$ cat src/rtl/univ_shift_reg_n_if.sv
// Bus bundle for the universal shift register.
// The master drives control, load data and serial inputs; the slave returns register state.
interface univ_shift_reg_n_if #(
    parameter int word_size = 8,
    parameter int len_w     = $clog2(word_size + 1)
);
    logic [2:0]           mode;
    logic [word_size-1:0] Data_in;
    logic                 sin_msb;
    logic                 sin_lsb;
    logic                 start;
    logic                 burst_dir;
    logic [len_w-1:0]     burst_len;
    logic [word_size-1:0] Data_out;
    logic                 sout_lsb;
    logic                 sout_msb;
    logic                 busy;
    logic                 done;

    modport master (
        output mode, Data_in, sin_msb, sin_lsb,
        output start, burst_dir, burst_len,
        input  Data_out, sout_lsb, sout_msb, busy, done
    );

    modport slave (
        input  mode, Data_in, sin_msb, sin_lsb,
        input  start, burst_dir, burst_len,
        output Data_out, sout_lsb, sout_msb, busy, done
    );
endinterface

$ cat src/rtl/univ_shift_reg_n.sv
// Universal shift register: hold/shift/rotate/load/clear per cycle,
// plus a self-timed burst that shifts a programmed number of places.
module univ_shift_reg_n #(
    parameter int word_size = 8,
    parameter int len_w     = $clog2(word_size + 1)
) (
    input logic               clock,
    input logic               reset,
    univ_shift_reg_n_if.slave bus
);
    localparam int CW = $clog2(word_size + 1);

    typedef enum logic {IDLE, SHIFT} state_t;

    state_t               state;
    logic [CW-1:0]        count;
    logic                 dir;
    logic                 done_q;
    logic [word_size-1:0] q;
    logic [word_size-1:0] shr;
    logic [word_size-1:0] shl;
    logic [word_size-1:0] rotr;
    logic [word_size-1:0] rotl;
    logic [CW-1:0]        len_sat;

    assign shr  = {bus.sin_msb, q[word_size-1:1]};
    assign shl  = {q[word_size-2:0], bus.sin_lsb};
    assign rotr = {q[0], q[word_size-1:1]};
    assign rotl = {q[word_size-2:0], q[word_size-1]};

    // Longer requests saturate at one full word of shifting
    assign len_sat = (int'(bus.burst_len) > word_size) ?
                     CW'(word_size) : CW'(bus.burst_len);

    always_ff @(posedge clock or posedge reset) begin
        if (reset) begin
            state  <= IDLE;
            count  <= '0;
            dir    <= 1'b0;
            done_q <= 1'b0;
            q      <= '0;
        end else begin
            done_q <= 1'b0;
            case (state)
                IDLE: begin
                    if (bus.start) begin
                        if (bus.burst_len != '0) begin
                            state <= SHIFT;
                            dir   <= bus.burst_dir;
                            count <= len_sat;
                        end
                    end else begin
                        case (bus.mode)
                            3'b001:  q <= shr;
                            3'b010:  q <= shl;
                            3'b011:  q <= bus.Data_in;
                            3'b100:  q <= rotr;
                            3'b101:  q <= rotl;
                            3'b110:  q <= '0;
                            default: q <= q;
                        endcase
                    end
                end
                SHIFT: begin
                    q     <= dir ? shl : shr;
                    count <= count - CW'(1);
                    if (count == CW'(1)) begin
                        state  <= IDLE;
                        done_q <= 1'b1;
                    end
                end
                default: state <= IDLE;
            endcase
        end
    end

    assign bus.Data_out = q;
    assign bus.sout_lsb = q[0];
    assign bus.sout_msb = q[word_size-1];
    assign bus.busy     = (state == SHIFT);
    assign bus.done     = done_q;
endmodule

$ cat src/flat_wrapper.sv
// flat-port wrapper written by rule: the top's interface ports become plain ports
module univ_shift_reg_n_flat 
#(
    parameter int word_size = 8,
    parameter int len_w     = $clog2(word_size + 1)
)
  (clock, reset, bus_mode, bus_Data_in, bus_sin_msb, bus_sin_lsb, bus_start, bus_burst_dir, bus_burst_len, bus_Data_out, bus_sout_lsb, bus_sout_msb, bus_busy, bus_done);
  univ_shift_reg_n_if #(.word_size(word_size), .len_w(len_w)) bus_i ();
  input logic clock;
  input logic reset;
  input wire logic [$bits(bus_i.mode)-1:0] bus_mode;
  input wire logic [$bits(bus_i.Data_in)-1:0] bus_Data_in;
  input wire logic [$bits(bus_i.sin_msb)-1:0] bus_sin_msb;
  input wire logic [$bits(bus_i.sin_lsb)-1:0] bus_sin_lsb;
  input wire logic [$bits(bus_i.start)-1:0] bus_start;
  input wire logic [$bits(bus_i.burst_dir)-1:0] bus_burst_dir;
  input wire logic [$bits(bus_i.burst_len)-1:0] bus_burst_len;
  output wire logic [$bits(bus_i.Data_out)-1:0] bus_Data_out;
  output wire logic [$bits(bus_i.sout_lsb)-1:0] bus_sout_lsb;
  output wire logic [$bits(bus_i.sout_msb)-1:0] bus_sout_msb;
  output wire logic [$bits(bus_i.busy)-1:0] bus_busy;
  output wire logic [$bits(bus_i.done)-1:0] bus_done;
  assign bus_i.mode = bus_mode;
  assign bus_i.Data_in = bus_Data_in;
  assign bus_i.sin_msb = bus_sin_msb;
  assign bus_i.sin_lsb = bus_sin_lsb;
  assign bus_i.start = bus_start;
  assign bus_i.burst_dir = bus_burst_dir;
  assign bus_i.burst_len = bus_burst_len;
  assign bus_Data_out = bus_i.Data_out;
  assign bus_sout_lsb = bus_i.sout_lsb;
  assign bus_sout_msb = bus_i.sout_msb;
  assign bus_busy = bus_i.busy;
  assign bus_done = bus_i.done;
  univ_shift_reg_n #(.word_size(word_size), .len_w(len_w)) u_core (.clock(clock), .reset(reset), .bus(bus_i));
endmodule
$ cat config.mk
export PLATFORM = asap7
export DESIGN_NAME = univ_shift_reg_n_flat
export DESIGN_NICKNAME = d
export VERILOG_FILES = /design/src/rtl/univ_shift_reg_n_if.sv /design/src/rtl/univ_shift_reg_n.sv /design/src/flat_wrapper.sv
export SDC_FILE = /design/constraint.sdc
export NUM_CORES = 1
export LEC_CHECK = 0
export ABC_AREA = 0
export BUFFER_PORTS_ARGS = -buffer_cell BUFx2_ASAP7_75t_R
export CAP_MARGIN = 20
export CORE_ASPECT_RATIO = 0.8
export CORE_MARGIN = 2.5
export CORE_UTILIZATION = 50
export CORNER = WC
export DETAILED_ROUTE_END_ITERATION = 10
export PLACE_DENSITY = 0.84
export SYNTH_ARGS = -nofsm -noshare
export SYNTH_HDL_FRONTEND = slang
export SYNTH_SLANG_ARGS = --single-unit
export TNS_END_PERCENT = 20
$ cat constraint.sdc
# times in ps, capacitances in fF
create_clock -name clock -period 440 [get_ports clock]
set_clock_uncertainty 10 [all_clocks]
set_input_delay 0 -clock clock [delete_from_list [all_inputs] [get_ports clock]]
set_output_delay 0 -clock clock [all_outputs]
set_load 1 [all_outputs]
# After elaboration in Yosys (flattened, before gate mapping)
# Cells that the tools add are included.
[op_classes] n_eq_ne=11 add_sub_neg=1 magnitude_cmp=1 n_bitwise=1 mux=14 n_reduce_logical=4
[ops] op="8-bit case mux with 6 select lines" n=1
[ops] op="8-bit 2-to-1 mux" n=2
[ops] op="8-bit case mux with 2 select lines" n=1
[ops] op="4-bit 2-to-1 mux" n=3
[ops] op="3-bit equality test, second input constant" n=3
[ops] op="4-bit case mux with 2 select lines" n=1
[ops] op="7-bit inequality test, second input constant" n=1
[ops] op="3-bit by 2-bit equality test with 1-bit output, second input constant" n=2
[ops] op="1-bit 2-to-1 mux" n=5
[ops] op="4-bit by 1-bit equality test with 1-bit output, second input constant" n=1
[ops] op="4-bit greater-than comparator, second input constant" n=1
[ops] op="2-bit inequality test, second input constant" n=2
[ops] op="2-bit AND reduction" n=2
[ops] op="4-bit nonzero test" n=1
[ops] op="4-bit by 1-bit subtractor with 4-bit output, second input constant" n=1
[ops] op="3-bit by 1-bit equality test with 1-bit output, second input constant" n=1
[ops] op="3-bit AND reduction" n=1
[ops] op="2-bit by 1-bit inequality test with 1-bit output, second input constant" n=1
[ops] op="1-bit case mux with 2 select lines" n=1
[ops] op="1-bit inverter" n=1
[word_totals] register_bits=15 word_cells=37 in_bits=21 out_inout_bits=12

# Longest topological paths before layout
# Gate-level depths: netlist of run 1.
[depth] ltp_word=5 ltp_mapped=7 ltp_nobuf=5

# Worst setup path after synthesis of run 1
# No wires, ideal clock.
[synth_path] kind="register to register" startpoint="register u_core.q[4] (netlist: u_core.bus.Data_out[4])" endpoint="register u_core.q[5] (netlist: u_core.bus.Data_out[5])" arrival_ps=287.0 path_stages_with_launch=6 setup_time_ps=35.0 synth_period_minus_slack_ps=332.0 slack_ps=108.0 t_required_ps=395.0 cell_sequence="DFFASRHQNx1 INVx1 AND4x1 AOI211x1 OA211x2 NOR2x2"
[synth_via] elab_chain_len=3
[synth_rtl] item="from (decl)" line_no="univ_shift_reg_n.sv:19" rtl="logic [word_size-1:0] q;"
[synth_rtl] item="from (signal assigned)" line_no="univ_shift_reg_n.sv:54" rtl="3'b001: q <= shr;"
[synth_rtl] item="from (signal assigned)" line_no="univ_shift_reg_n.sv:55" rtl="3'b010: q <= shl;"
[synth_rtl] item="from (signal assigned)" line_no="univ_shift_reg_n.sv:56" rtl="3'b011: q <= bus.Data_in;"
[synth_rtl] item="8-bit case mux with 6 select lines" line_no="univ_shift_reg_n.sv:53" rtl="case (bus.mode)"
[synth_rtl] item="8-bit 2-to-1 mux" line_no="univ_shift_reg_n.sv:46" rtl="if (bus.start) begin"
[synth_rtl] item="8-bit case mux with 2 select lines *" line_no="univ_shift_reg_n.sv:44" rtl="case (state)"
# Every way passes the cells marked *; elsewhere a longest branch is shown, timed or not. The select of a mux whose other input is x is not followed.
# A chain may end at the register's enable or synchronous reset.

# Worst setup path in the final report of run 1
[layout_path] startpoint="register u_core.dir" endpoint="register u_core.q[3] (netlist: u_core.bus.Data_out[3])"
[layout_via] elab_chain_len=2
[layout_rtl] item="from (decl)" line_no="univ_shift_reg_n.sv:17" rtl="logic dir;"
[layout_rtl] item="from (signal assigned)" line_no="univ_shift_reg_n.sv:49" rtl="dir <= bus.burst_dir;"
[layout_rtl] item="8-bit 2-to-1 mux" line_no="univ_shift_reg_n.sv:65" rtl="q <= dir ? shl : shr;"
[layout_rtl] item="8-bit case mux with 2 select lines" line_no="univ_shift_reg_n.sv:44"
[layout_rtl] item="to (signal assigned)" line_no="univ_shift_reg_n.sv:54"
[layout_rtl] item="to (signal assigned)" line_no="univ_shift_reg_n.sv:55"
[layout_rtl] item="to (signal assigned)" line_no="univ_shift_reg_n.sv:65"
# Every way passes these cells.

==> results of run 1 <==
==> worst max-delay path by stage <==
stage | startpoint | to | slack [ps] | depth (start not counted)
after floorplan | u_core.bus.Data_out[4] | u_core.bus.Data_out[5] | 108 | 5
after global routing | u_core.dir | u_core.bus.Data_out[3] | 63 | 4
after detailed placement | u_core.bus.busy | u_core.bus.Data_out[5] | 85 | 4
final | u_core.dir | u_core.bus.Data_out[3] | 72 | 4
after CTS | u_core.dir | u_core.bus.Data_out[3] | 74 | 4
after global placement | u_core.bus.Data_out[4] | u_core.bus.Data_out[5] | 90 | 5
==> placed cells by master, fill, tap and decap left out, types with 3 or more instances in the layout <==
cell type    synthesis  final
AO21x1              16     16
INVx2                3      3
DFFASRHQNx1         15     15
TIEHIx1              1     15
NOR2x1               6      6
AND2x2              16     16
OAI22x1              8      8
OA21x2               6      6
AND3x1               3      3
INVx1               16     16
AO222x2              5      5
NAND2x1              9      9
OR2x2                3      3
BUFx2                5     54
AO21x2               7      7
==> sequential cells by signal (all words and copies together) (netlist names) <==
register,cells
u_core.count,4
u_core.bus.done,1
u_core.bus.busy,1
u_core.bus.Data_out,8
u_core.dir,1
==> metrics by stage <==
| stage | std cells | hold WS (ps) | instance area (um2) | worst slack, ps | utilization [%] |
|---|---|---|---|---|---|
| CTS | 235 | 3.73 | 22.4 | 74.0 | 69.9 |
| floorplan | 154 | 0.590 | 18.2 | 108 | - |
| finish | 235 | 6.49 | 22.4 | 71.7 | 69.9 |
| global route | 235 | 5.07 | 22.4 | 62.7 | 69.9 |
| global placement | 215 | 31.1 | 20.9 | 90.0 | 65.3 |
| detailed placement | 215 | 30.5 | 20.9 | 85.0 | 65.3 |
==> synth_stat cells, types with 5 or more instances <==
cell and n:
AND2x2 16, AO21x1 16, AO21x2 7, AO222x2 5, BUFx2 5, DFFASRHQNx1 15, INVx1 16, NAND2x1 9
NOR2x1 6, OA21x2 6, OAI22x1 8
==> cell type report <==
class,count,share of cell area [%]
multi-input combinational,96,45.4
sequential,15,25.4
timing repair buffer,50,16.3
tap,36,4.69
inverter,19,3.91
tie,15,2.93
clock buffer,4,1.30
==> cell families after synthesis <==
group	synth area share, %
compound gates	36.2
buf+inv	9.69
flops	32.3
other cells	0.249
simple gates	21.5
==> power by group <==
| group | leakage, nW | total [mW] | internal, mW | switching (mW) |
|---|---|---|---|---|
| clock network | 3.77 | 0.0166 | 0.00717 | 0.00945 |
| registers | 37.1 | 0.0783 | 0.0574 | 0.0209 |
| logic | 168 | 0.159 | 0.0896 | 0.0690 |
==> layer usage <==
metal	vias up	global-route usage (%)	routed length [um]
M1	596	-	-
M4	33	1.30	46
M2	839	9.16	146
M3	131	8.82	231
M7	-	0	0
M6	0	0	0
M5	0	2.27	32
==> worst min-delay path, cell delays in order <==
cell and delay, ps:
BUFx2 24, NAND2x1 13, OA21x2 27, OAI22x1 12, AO21x2 31
==> impl_results.rst, run 1 <==
.. list-table::
   :header-rows: 1

   * - Metric
     - Value
   * - Largest stage delay, worst path
     - 160 ps
   * - TritonCTS clock tree
     - built
   * - Final estimated routing congestion in global placement
     - 0.497
   * - Area share of the leading cell type in the synthesized netlist
     - 32.3%
   * - Number of vias after detailed routing
     - 1599
   * - Buffers and inverters on the worst path
     - 1
   * - Share of cells above drive strength 1
     - 49.7%
   * - Post-synthesis sequential area ratio
     - 32.3%
   * - Total power per unit cell area
     - 11300 nW/um2
   * - Final setup violating endpoints
     - 0
   * - CTS-repair resized insts
     - 0
   * - Drt via density
     - 6.80
   * - # port buffers
     - 32
   * - Hold buffers post-CTS
     - 16
   * - Total power after layout
     - 0.254 mW
   * - Clock latency on the worst-skew pair
     - 64 ps
   * - Maximum number of pins on one net before global-route repair
     - 16
   * - Max Root-Sink Buffers
     - 2
   * - Mean post-synth cell area
     - 0.126 um2
   * - Total number of nets in the final design
     - 221
   * - RSZ-0062 raised after global routing
     - no
   * - Number of warnings reported in the yosys synthesis log
     - 1
   * - Growth of design area from synthesis to finish
     - 27.1%
   * - Most area-consuming cells after synthesis
     - DFFASRHQNx1 (32%), AND2x2 (8.0%), AO21x1 (8.0%), OAI22x1 (6.6%), AO222x2 (5.0%)
   * - Final slew viol count
     - 0
   * - Data arrival time of the worst path
     - 394 ps
   * - Endpoint of the lowest-slack register-to-register path
     - u_core.bus.Data_out[3]
   * - CP max-delay cell
     - DFFASRHQNx1
   * - Least-Margin Pin Slew
     - 195 ps
   * - Leakage
     - 209 nW
   * - Routed wire length per instance
     - 1.94 um
   * - Shortest clock period the worst path allows after layout
     - 368 ps
   * - Type of the worst setup path
     - register to register
   * - CP Cell Sequence
     - INVx1 > AO21x1 > OAI22x1 > AO21x2
   * - Critical path data required time
     - 466 ps
   * - Number of primary I/O pins
     - 33
   * - Status
     - finished, final reports clean
   * - Cell type contributing the most total cell area after synthesis
     - DFFASRHQNx1
   * - Sequential cell area
     - 5.69 um2
   * - Detail Route Antenna Nets
     - 0
   * - CP Max Fanout
     - 13
   * - Share of the clock period used by the worst path after layout
     - 83.7%
   * - Final-report hold violation count
     - 0
   * - Max_slew headroom
     - 39.1%
   * - Final wirelength
     - 456 um
   * - Filler cells
     - 185
   * - Antenna diodes
     - 0
   * - Root buffer cell
     - BUFx2
   * - Setup_tns
     - 0 ps
   * - Post-synthesis cell type count
     - 30
   * - Number of buffers inserted during clock tree synthesis
     - 3
   * - Total die area
     - 120 um2
   * - Reg-to-reg critical path startpoint
     - u_core.dir
   * - Clock Sinks
     - 15
   * - CTS HTree Levels
     - 1
   * - Hold crit path type
     - primary input to register
   * - Number of DRC markers after the initial detailed-route iteration
     - 37
   * - Final routed DRC violation total
     - 0
   * - Async set-or-reset flop fraction in the synthesized netlist
     - 100%
   * - Area of the placeable core
     - 32.0 um2
   * - Count of TritonRoute iterations in the first routing pass
     - 3
   * - Max-Cap Viols
     - 0
   * - Width of the chip
     - 11.6 um
   * - Count of state elements after synthesis
     - 15
   * - Sum of overflow across all layers after global routing
     - 0
   * - Worst setup slack for register-to-register paths
     - 72 ps
   * - HPWL after detailed placement
     - 360 um
   * - Starting density of the core
     - 55.0%
   * - Cell depth of the worst min-delay path
     - 5
   * - R2r worst-path depth
     - 4
   * - Synthesized netlist cell count
     - 140
   * - Hold-critical path endpoint
     - u_core.bus.Data_out[7]
   * - Total track usage
     - 4.44%
   * - Fmax
     - 2.72 GHz
   * - Worst-path clk slew
     - 39 ps
   * - Max rail drop VDD
     - 0.00359 V
   * - CP endpoint kind
     - register
   * - Synth Cell Area
     - 17.6 um2
   * - Startpoint kind of the worst setup timing path
     - register
   * - Delay-heaviest family, CP
     - flip-flops
   * - Wire length of the first global-routing pass
     - 699 um
   * - Multi-input combinational cell area
     - 10.2 um2
   * - Post-CTS setup buffers
     - 0
   * - Die Y-Extent
     - 10.3 um
   * - Primary FF master, synth
     - DFFASRHQNx1
   * - Rows
     - 18
   * - Startpoint of the worst hold path
     - bus_sin_msb
   * - Vias in the first global route
     - 1399
Power figures use the tool's default switching activity.
==> run 2, diff against run 1 <==
clock period = 360 ps   (was 440 ps; I/O delays follow)
==> impl_results.rst, run 2 (same netlist as run 1, synthesis figures left out) <==
.. list-table::
   :header-rows: 1

   * - Metric
     - Value
   * - Status
     - finished, final reports clean (unchanged)
   * - Fmax
     - 2.86 GHz (was 2.72 GHz)
   * - Number of DRC markers after the initial detailed-route iteration
     - 21 (was 37)
   * - Count of TritonRoute iterations in the first routing pass
     - 2 (was 3)
   * - Area of the placeable core
     - 32.0 um2 (unchanged)
   * - Startpoint of the worst hold path
     - bus_Data_in[5] (was bus_sin_msb)
   * - Critical path data required time
     - 386 ps (was 466 ps)
   * - Share of cells above drive strength 1
     - 51.7% (was 49.7%)
   * - Final slew viol count
     - 0 (unchanged)
   * - Final Instance Area
     - 23.0 um2 (was 22.4 um2)
   * - Routed M2 length
     - 141 um (was 146 um)
   * - CP Max Fanout
     - 5 (was 13)
   * - Antenna diodes
     - 0 (unchanged)
   * - Root buffer cell
     - BUFx2 (unchanged)
   * - Total power per unit cell area
     - 13900 nW/um2 (was 11300 nW/um2)
   * - M4 Routed Length
     - 46 um (unchanged)
   * - Die Y-Extent
     - 10.3 um (unchanged)
   * - Clock latency on the worst-skew pair
     - 63 ps (was 64 ps)
   * - Total number of nets in the final design
     - 229 (was 221)
   * - Detail Route Antenna Nets
     - 0 (unchanged)
   * - Filler cells
     - 165 (was 185)
   * - CTS HTree Levels
     - 1 (unchanged)
   * - Final wirelength
     - 465 um (was 456 um)
   * - Wire length of the first global-routing pass
     - 722 um (was 699 um)
   * - HPWL after detailed placement
     - 375 um (was 360 um)
   * - Finished Layout Cells
     - 243 (was 235)
   * - Vias in the first global route
     - 1479 (was 1399)
   * - Drt via density
     - 6.73 (was 6.80)
   * - # port buffers
     - 32 (unchanged)
   * - Worst-path clk slew
     - 41 ps (was 39 ps)
   * - Max_slew headroom
     - 37.1% (was 39.1%)
   * - Starting density of the core
     - 55.0% (unchanged)
   * - Sum of overflow across all layers after global routing
     - 0 (unchanged)
   * - Max Root-Sink Buffers
     - 2 (unchanged)
   * - Final-report hold violation count
     - 0 (unchanged)
   * - Shortest clock period the worst path allows after layout
     - 349 ps (was 368 ps)
   * - Startpoint kind of the worst setup timing path
     - register (unchanged)
   * - Share of the clock period used by the worst path after layout
     - 97.1% (was 83.7%)
   * - Max-Cap Viols
     - 0 (unchanged)
   * - Maximum number of pins on one net before global-route repair
     - 16 (unchanged)
   * - Setup_tns
     - 0 ps (unchanged)
   * - Growth of design area from synthesis to finish
     - 30.9% (was 27.1%)
   * - Clock Sinks
     - 15 (unchanged)
   * - Number of vias after detailed routing
     - 1636 (was 1599)
   * - CP endpoint kind
     - register (unchanged)
   * - Data arrival time of the worst path
     - 375 ps (was 394 ps)
   * - Startpoint of the worst setup timing path
     - u_core.bus.Data_out[4] (was u_core.dir)
   * - Total die area
     - 120 um2 (unchanged)
   * - Total track usage
     - 4.64% (was 4.44%)
   * - Number of buffers inserted during clock tree synthesis
     - 3 (unchanged)
   * - Least-Margin Pin Slew
     - 201 ps (was 195 ps)
   * - Number of cells after detailed placement
     - 223 (was 215)
   * - Width of the chip
     - 11.6 um (unchanged)
   * - R2r worst-path depth
     - 5 (was 4)
   * - Final estimated routing congestion in global placement
     - 0.509 (was 0.497)
   * - Post-CTS setup buffers
     - 0 (unchanged)
   * - Reg-to-reg critical path startpoint
     - u_core.bus.Data_out[4] (was u_core.dir)
   * - Leading cell types in the layout, fill and taps excluded
     - BUFx2 (60), INVx1 (16), AO21x1 (16), AND2x2 (16) (was BUFx2 (54), INVx1 (16), AO21x1 (16), AND2x2 (16))
   * - Highest routing layer actually used
     - M5 (unchanged)
   * - Hold crit path type
     - primary input to register (unchanged)
   * - Final routed DRC violation total
     - 0 (unchanged)
   * - Instance area at placement
     - 21.6 um2 (was 20.9 um2)
   * - Rows
     - 18 (unchanged)
   * - TritonCTS clock tree
     - built (unchanged)
   * - RSZ-0062 raised after global routing
     - no (unchanged)
   * - WL M3
     - 232 um (was 231 um)
   * - Max FFs per register
     - 8 (unchanged)
   * - Number of primary I/O pins
     - 33 (unchanged)
   * - Routed wire length per instance
     - 1.91 um (was 1.94 um)
   * - Commonest non-fill, non-tap cell in the layout
     - BUFx2 (unchanged)
   * - Leakage
     - 221 nW (was 209 nW)
   * - Type of the worst setup path
     - register to register (unchanged)
   * - Final setup violating endpoints
     - 0 (unchanged)
   * - Cell depth of the worst min-delay path
     - 5 (unchanged)
   * - Max rail drop VDD
     - 0.00411 V (was 0.00359 V)
==> run 2: stage by stage <==
step | hold slack [ps] | total power, mW | worst slack, ps | util [%]
3_3_place_gp | 30.9 | 0.287 | 24.1 | 67.4
3_5_place_dp | 31.6 | 0.291 | 17.1 | 67.4
4_1_cts | 6.62 | 0.320 | 12.2 | 71.9
6_report | 8.43 | 0.320 | 10.5 | 71.9
5_1_grt | 9.15 | 0.333 | 1.02 | 71.9
2_1_floorplan | 0.590 | 0.248 | 28.0 | -
==> run 2: metal layers <==
metal  track usage, %  up-vias
M7                  0        -
M6                  0        0
M5               3.14        0
M4               1.26       33
M3               8.80      121
M2               9.50      870
M1                  -      612
==> run 2: worst max-delay path, cell delays in order (launching register included) <==
cell and delay [ps]:
DFFASRHQNx1 116, INVx1 46, AND4x1 54, AOI211x1 17, OA211x2 63, NOR2x2 15
==> run 2: report_power, final <==
| part | leakage, nW | internal [mW] | total [mW] | switching, mW |
|---|---|---|---|---|
| clock network | 3.77 | 0.00877 | 0.0205 | 0.0118 |
| registers | 37.1 | 0.0701 | 0.0901 | 0.0200 |
| logic | 180 | 0.117 | 0.209 | 0.0914 |
| total | 221 | 0.196 | 0.320 | 0.123 |
==> run 2: area by class of cell <==
class / instances / area [um2] / area share, %
tie cells: 15 / 0.656 / 2.85
well taps: 36 / 1.05 / 4.56
multi-input cells: 96 / 10.2 / 44.1
flip-flops and latches: 15 / 5.69 / 24.7
inverters: 19 / 0.875 / 3.80
repair buffers: 58 / 4.32 / 18.7
clock buffers: 4 / 0.292 / 1.27
==> run 2: what timing repair did <==
action,CTS,global route
gates resized for setup,0,0
hold buffers,16,0
endpoints found under the hold margin,21,0
setup endpoints to repair,0,0
==> run 2: path summary, 6_finish.rpt <==
check / to / slack [ps]
worst max-delay path: u_core.bus.Data_out[5] / 11
worst min-delay path: u_core.bus.Data_out[5] / 8
worst max register to register: u_core.bus.Data_out[5] / 11
worst min register to register: u_core.bus.Data_out[0] / 107
max in group asynchronous: u_core.count[3] / 271
min in group asynchronous: u_core.bus.Data_out[3] / 22
==> run 3, diff against run 2 <==
MAX_ROUTING_LAYER = M5   (was default)
==> impl_results.rst, run 3 (same netlist as run 1, synthesis figures left out) <==
.. list-table::
   :header-rows: 1

   * - Metric
     - Value
   * - Max rail drop VDD
     - 0.00402 V (was 0.00411 V)
   * - Clock latency on the worst-skew pair
     - 63 ps (about the same)
   * - M4 Routed Length
     - 53 um (was 46 um)
   * - Detail Route Antenna Nets
     - 0 (unchanged)
   * - Logic gate share of total power
     - 65.5% (was 65.4%)
   * - R2r worst-path depth
     - 6 (was 5)
   * - Number of vias after detailed routing
     - 1629 (was 1636)
   * - Filler cells
     - 169 (was 165)
   * - CP Max Fanout
     - 6 (was 5)
   * - Cell depth of the worst min-delay path
     - 5 (unchanged)
   * - Power spent charging and discharging nets
     - 0.125 mW (was 0.123 mW)
   * - Max_slew headroom
     - 38.2% (was 37.1%)
   * - Total number of nets in the final design
     - 229 (unchanged)
   * - Data arrival time of the worst path
     - 378 ps (was 375 ps)
   * - Final wirelength
     - 470 um (was 465 um)
   * - Wire length of the first global-routing pass
     - 738 um (was 722 um)
   * - Root buffer cell
     - BUFx2 (unchanged)
   * - Leakage
     - 221 nW (unchanged)
   * - Hold crit path type
     - primary input to register (unchanged)
   * - Final routed DRC violation total
     - 0 (unchanged)
   * - Critical path data required time
     - 390 ps (was 386 ps)
   * - # port buffers
     - 32 (unchanged)
   * - Clock Sinks
     - 15 (unchanged)
   * - Total die area
     - 120 um2 (unchanged)
   * - Area of the placeable core
     - 32.0 um2 (unchanged)
   * - Number of buffers inserted during clock tree synthesis
     - 3 (unchanged)
   * - Finished Layout Cells
     - 243 (unchanged)
   * - Total power after layout
     - 0.321 mW (was 0.320 mW)
   * - Internal Power
     - 0.196 mW (about the same)
   * - Final setup violating endpoints
     - 0 (unchanged)
   * - Largest stage delay, worst path
     - 106 ps (was 116 ps)
   * - Maximum number of pins on one net before global-route repair
     - 16 (unchanged)
   * - Count of TritonRoute iterations in the first routing pass
     - 2 (unchanged)
   * - RSZ-0062 raised after global routing
     - no (unchanged)
   * - Width of the chip
     - 11.6 um (unchanged)
   * - Share of the clock period used by the worst path after layout
     - 96.7% (was 97.1%)
   * - Drt via density
     - 6.70 (was 6.73)
   * - WL M3
     - 244 um (was 232 um)
   * - Share of power burned in the clock network
     - 6.4% (about the same)
   * - Number of primary I/O pins
     - 33 (unchanged)
   * - Most used cell along the critical path
     - AO21x1
   * - Rows
     - 18 (unchanged)
   * - Type of the worst setup path
     - register to register (unchanged)
   * - Switching portion of total power
     - 38.8% (was 38.5%)
   * - Total power per unit cell area
     - 13900 nW/um2 (about the same)
   * - Startpoint kind of the worst setup timing path
     - register (unchanged)
   * - Fmax
     - 2.87 GHz (was 2.86 GHz)
   * - Antenna diodes
     - 0 (unchanged)
   * - Sum of overflow across all layers after global routing
     - 0 (unchanged)
   * - Number of cells after detailed placement
     - 223 (unchanged)
   * - Commonest non-fill, non-tap cell in the layout
     - BUFx2 (unchanged)
   * - Max FFs per register
     - 8 (unchanged)
   * - TritonCTS clock tree
     - built (unchanged)
   * - Die Y-Extent
     - 10.3 um (unchanged)
   * - Setup_tns
     - 0 ps (unchanged)
   * - Hold slack
     - 7.09 ps (was 8.43 ps)
   * - Max Root-Sink Buffers
     - 2 (unchanged)
   * - Leading cell types in the layout, fill and taps excluded
     - BUFx2 (60), INVx1 (16), AO21x1 (16), AND2x2 (16) (unchanged)
   * - Final estimated routing congestion in global placement
     - 0.542 (was 0.509)
   * - CTS-repair resized insts
     - 0 (unchanged)
   * - Number of DRC markers after the initial detailed-route iteration
     - 7 (was 21)
   * - Routed M2 length
     - 136 um (was 141 um)
   * - CP max-delay cell
     - DFFASRHQNx1 (unchanged)
   * - Starting density of the core
     - 55.0% (unchanged)
   * - Share of cells above drive strength 1
     - 51.7% (unchanged)
   * - Max-Cap Viols
     - 0 (unchanged)
   * - Vias in the first global route
     - 1516 (was 1479)
   * - Worst-path clk slew
     - 40 ps (was 41 ps)
   * - CP endpoint kind
     - register (unchanged)
   * - Status
     - finished, final reports clean (unchanged)
   * - HPWL after detailed placement
     - 377 um (was 375 um)
   * - CTS HTree Levels
     - 1 (unchanged)
   * - CP Cell Sequence
     - INVx2 > AND3x1 > AND2x2 > AO21x1 > AO21x1 > BUFx2 (was INVx1 > AND4x1 > AOI211x1 > OA211x2 > NOR2x2)
   * - Portion of total power attributed to sequential cells
     - 28.1% (was 28.2%)
   * - Final slew viol count
     - 0 (unchanged)
   * - Least-Margin Pin Slew
     - 198 ps (was 201 ps)
   * - Routed wire length per instance
     - 1.93 um (was 1.91 um)
   * - Final-report hold violation count
     - 0 (unchanged)
   * - Total track usage
     - 6.08% (was 4.64%)
   * - Shortest clock period the worst path allows after layout
     - 348 ps (was 349 ps)
   * - Growth of design area from synthesis to finish
     - 30.9% (unchanged)
run 3: path summary, 6_finish.rpt:
path	start	end	slack [ps]
min in group asynchronous	reset	u_core.bus.done	21
hold / removal	bus_Data_in[5]	u_core.bus.Data_out[5]	7
hold reg to reg	u_core.count[3]	u_core.bus.done	106
setup reg to reg	u_core.bus.busy	u_core.count[2]	12
setup / recovery	u_core.bus.busy	u_core.count[2]	12
max in group asynchronous	reset	u_core.count[3]	272
run 3: final cells by class:
class / instances / area, um2 / share of cell area, %
sequential: 15 / 5.69 / 24.7
clock buffer: 4 / 0.292 / 1.27
inverter: 19 / 0.875 / 3.80
tie: 15 / 0.656 / 2.85
multi-input combinational: 96 / 10.2 / 44.1
tap: 36 / 1.05 / 4.56
timing repair buffer: 58 / 4.32 / 18.7
run 3: power by group through the flow:
stage	logic (mW)	registers (mW)	clock network [mW]
floorplan	0.161	0.0872	0
global placement	0.197	0.0903	0
detailed placement	0.200	0.0910	0
CTS	0.209	0.0900	0.0207
global route	0.219	0.0918	0.0218
finish	0.210	0.0903	0.0206
run 3: what timing repair did:
item | 4_1_cts | 5_1_grt
setup buffers | 0 | 0
hold endpoints to repair | 21 | 0
setup endpoints to repair | 0 | 0
hold buffers | 16 | 0
run 3: routing by layer:
metal	GRT usage [%]	share of wire [%]	up-vias
M1	-	-	612
M5	2.34	7.7	0
M7	-	0	-
M4	1.33	11	27
M2	8.95	29	860
M6	-	0	0
M3	9.94	52	130
run 3: stage by stage:
step	utilization (%)	setup slack (ps)	cell area, um2
6_report	71.9	11.7	23.0
4_1_cts	71.9	17.2	23.0
3_3_place_gp	67.4	23.8	21.6
5_1_grt	71.9	6.43	23.0
2_1_floorplan	-	28.0	18.2
3_5_place_dp	67.4	18.4	21.6
run 3: critical path, delay by kind of cell, from the launching register on:
kind	cells	cell delay, ps
DFF	1	106
and+or+nand+nor	2	101
buffers and inverters	2	58
AOI/OAI and AO/OA	2	50
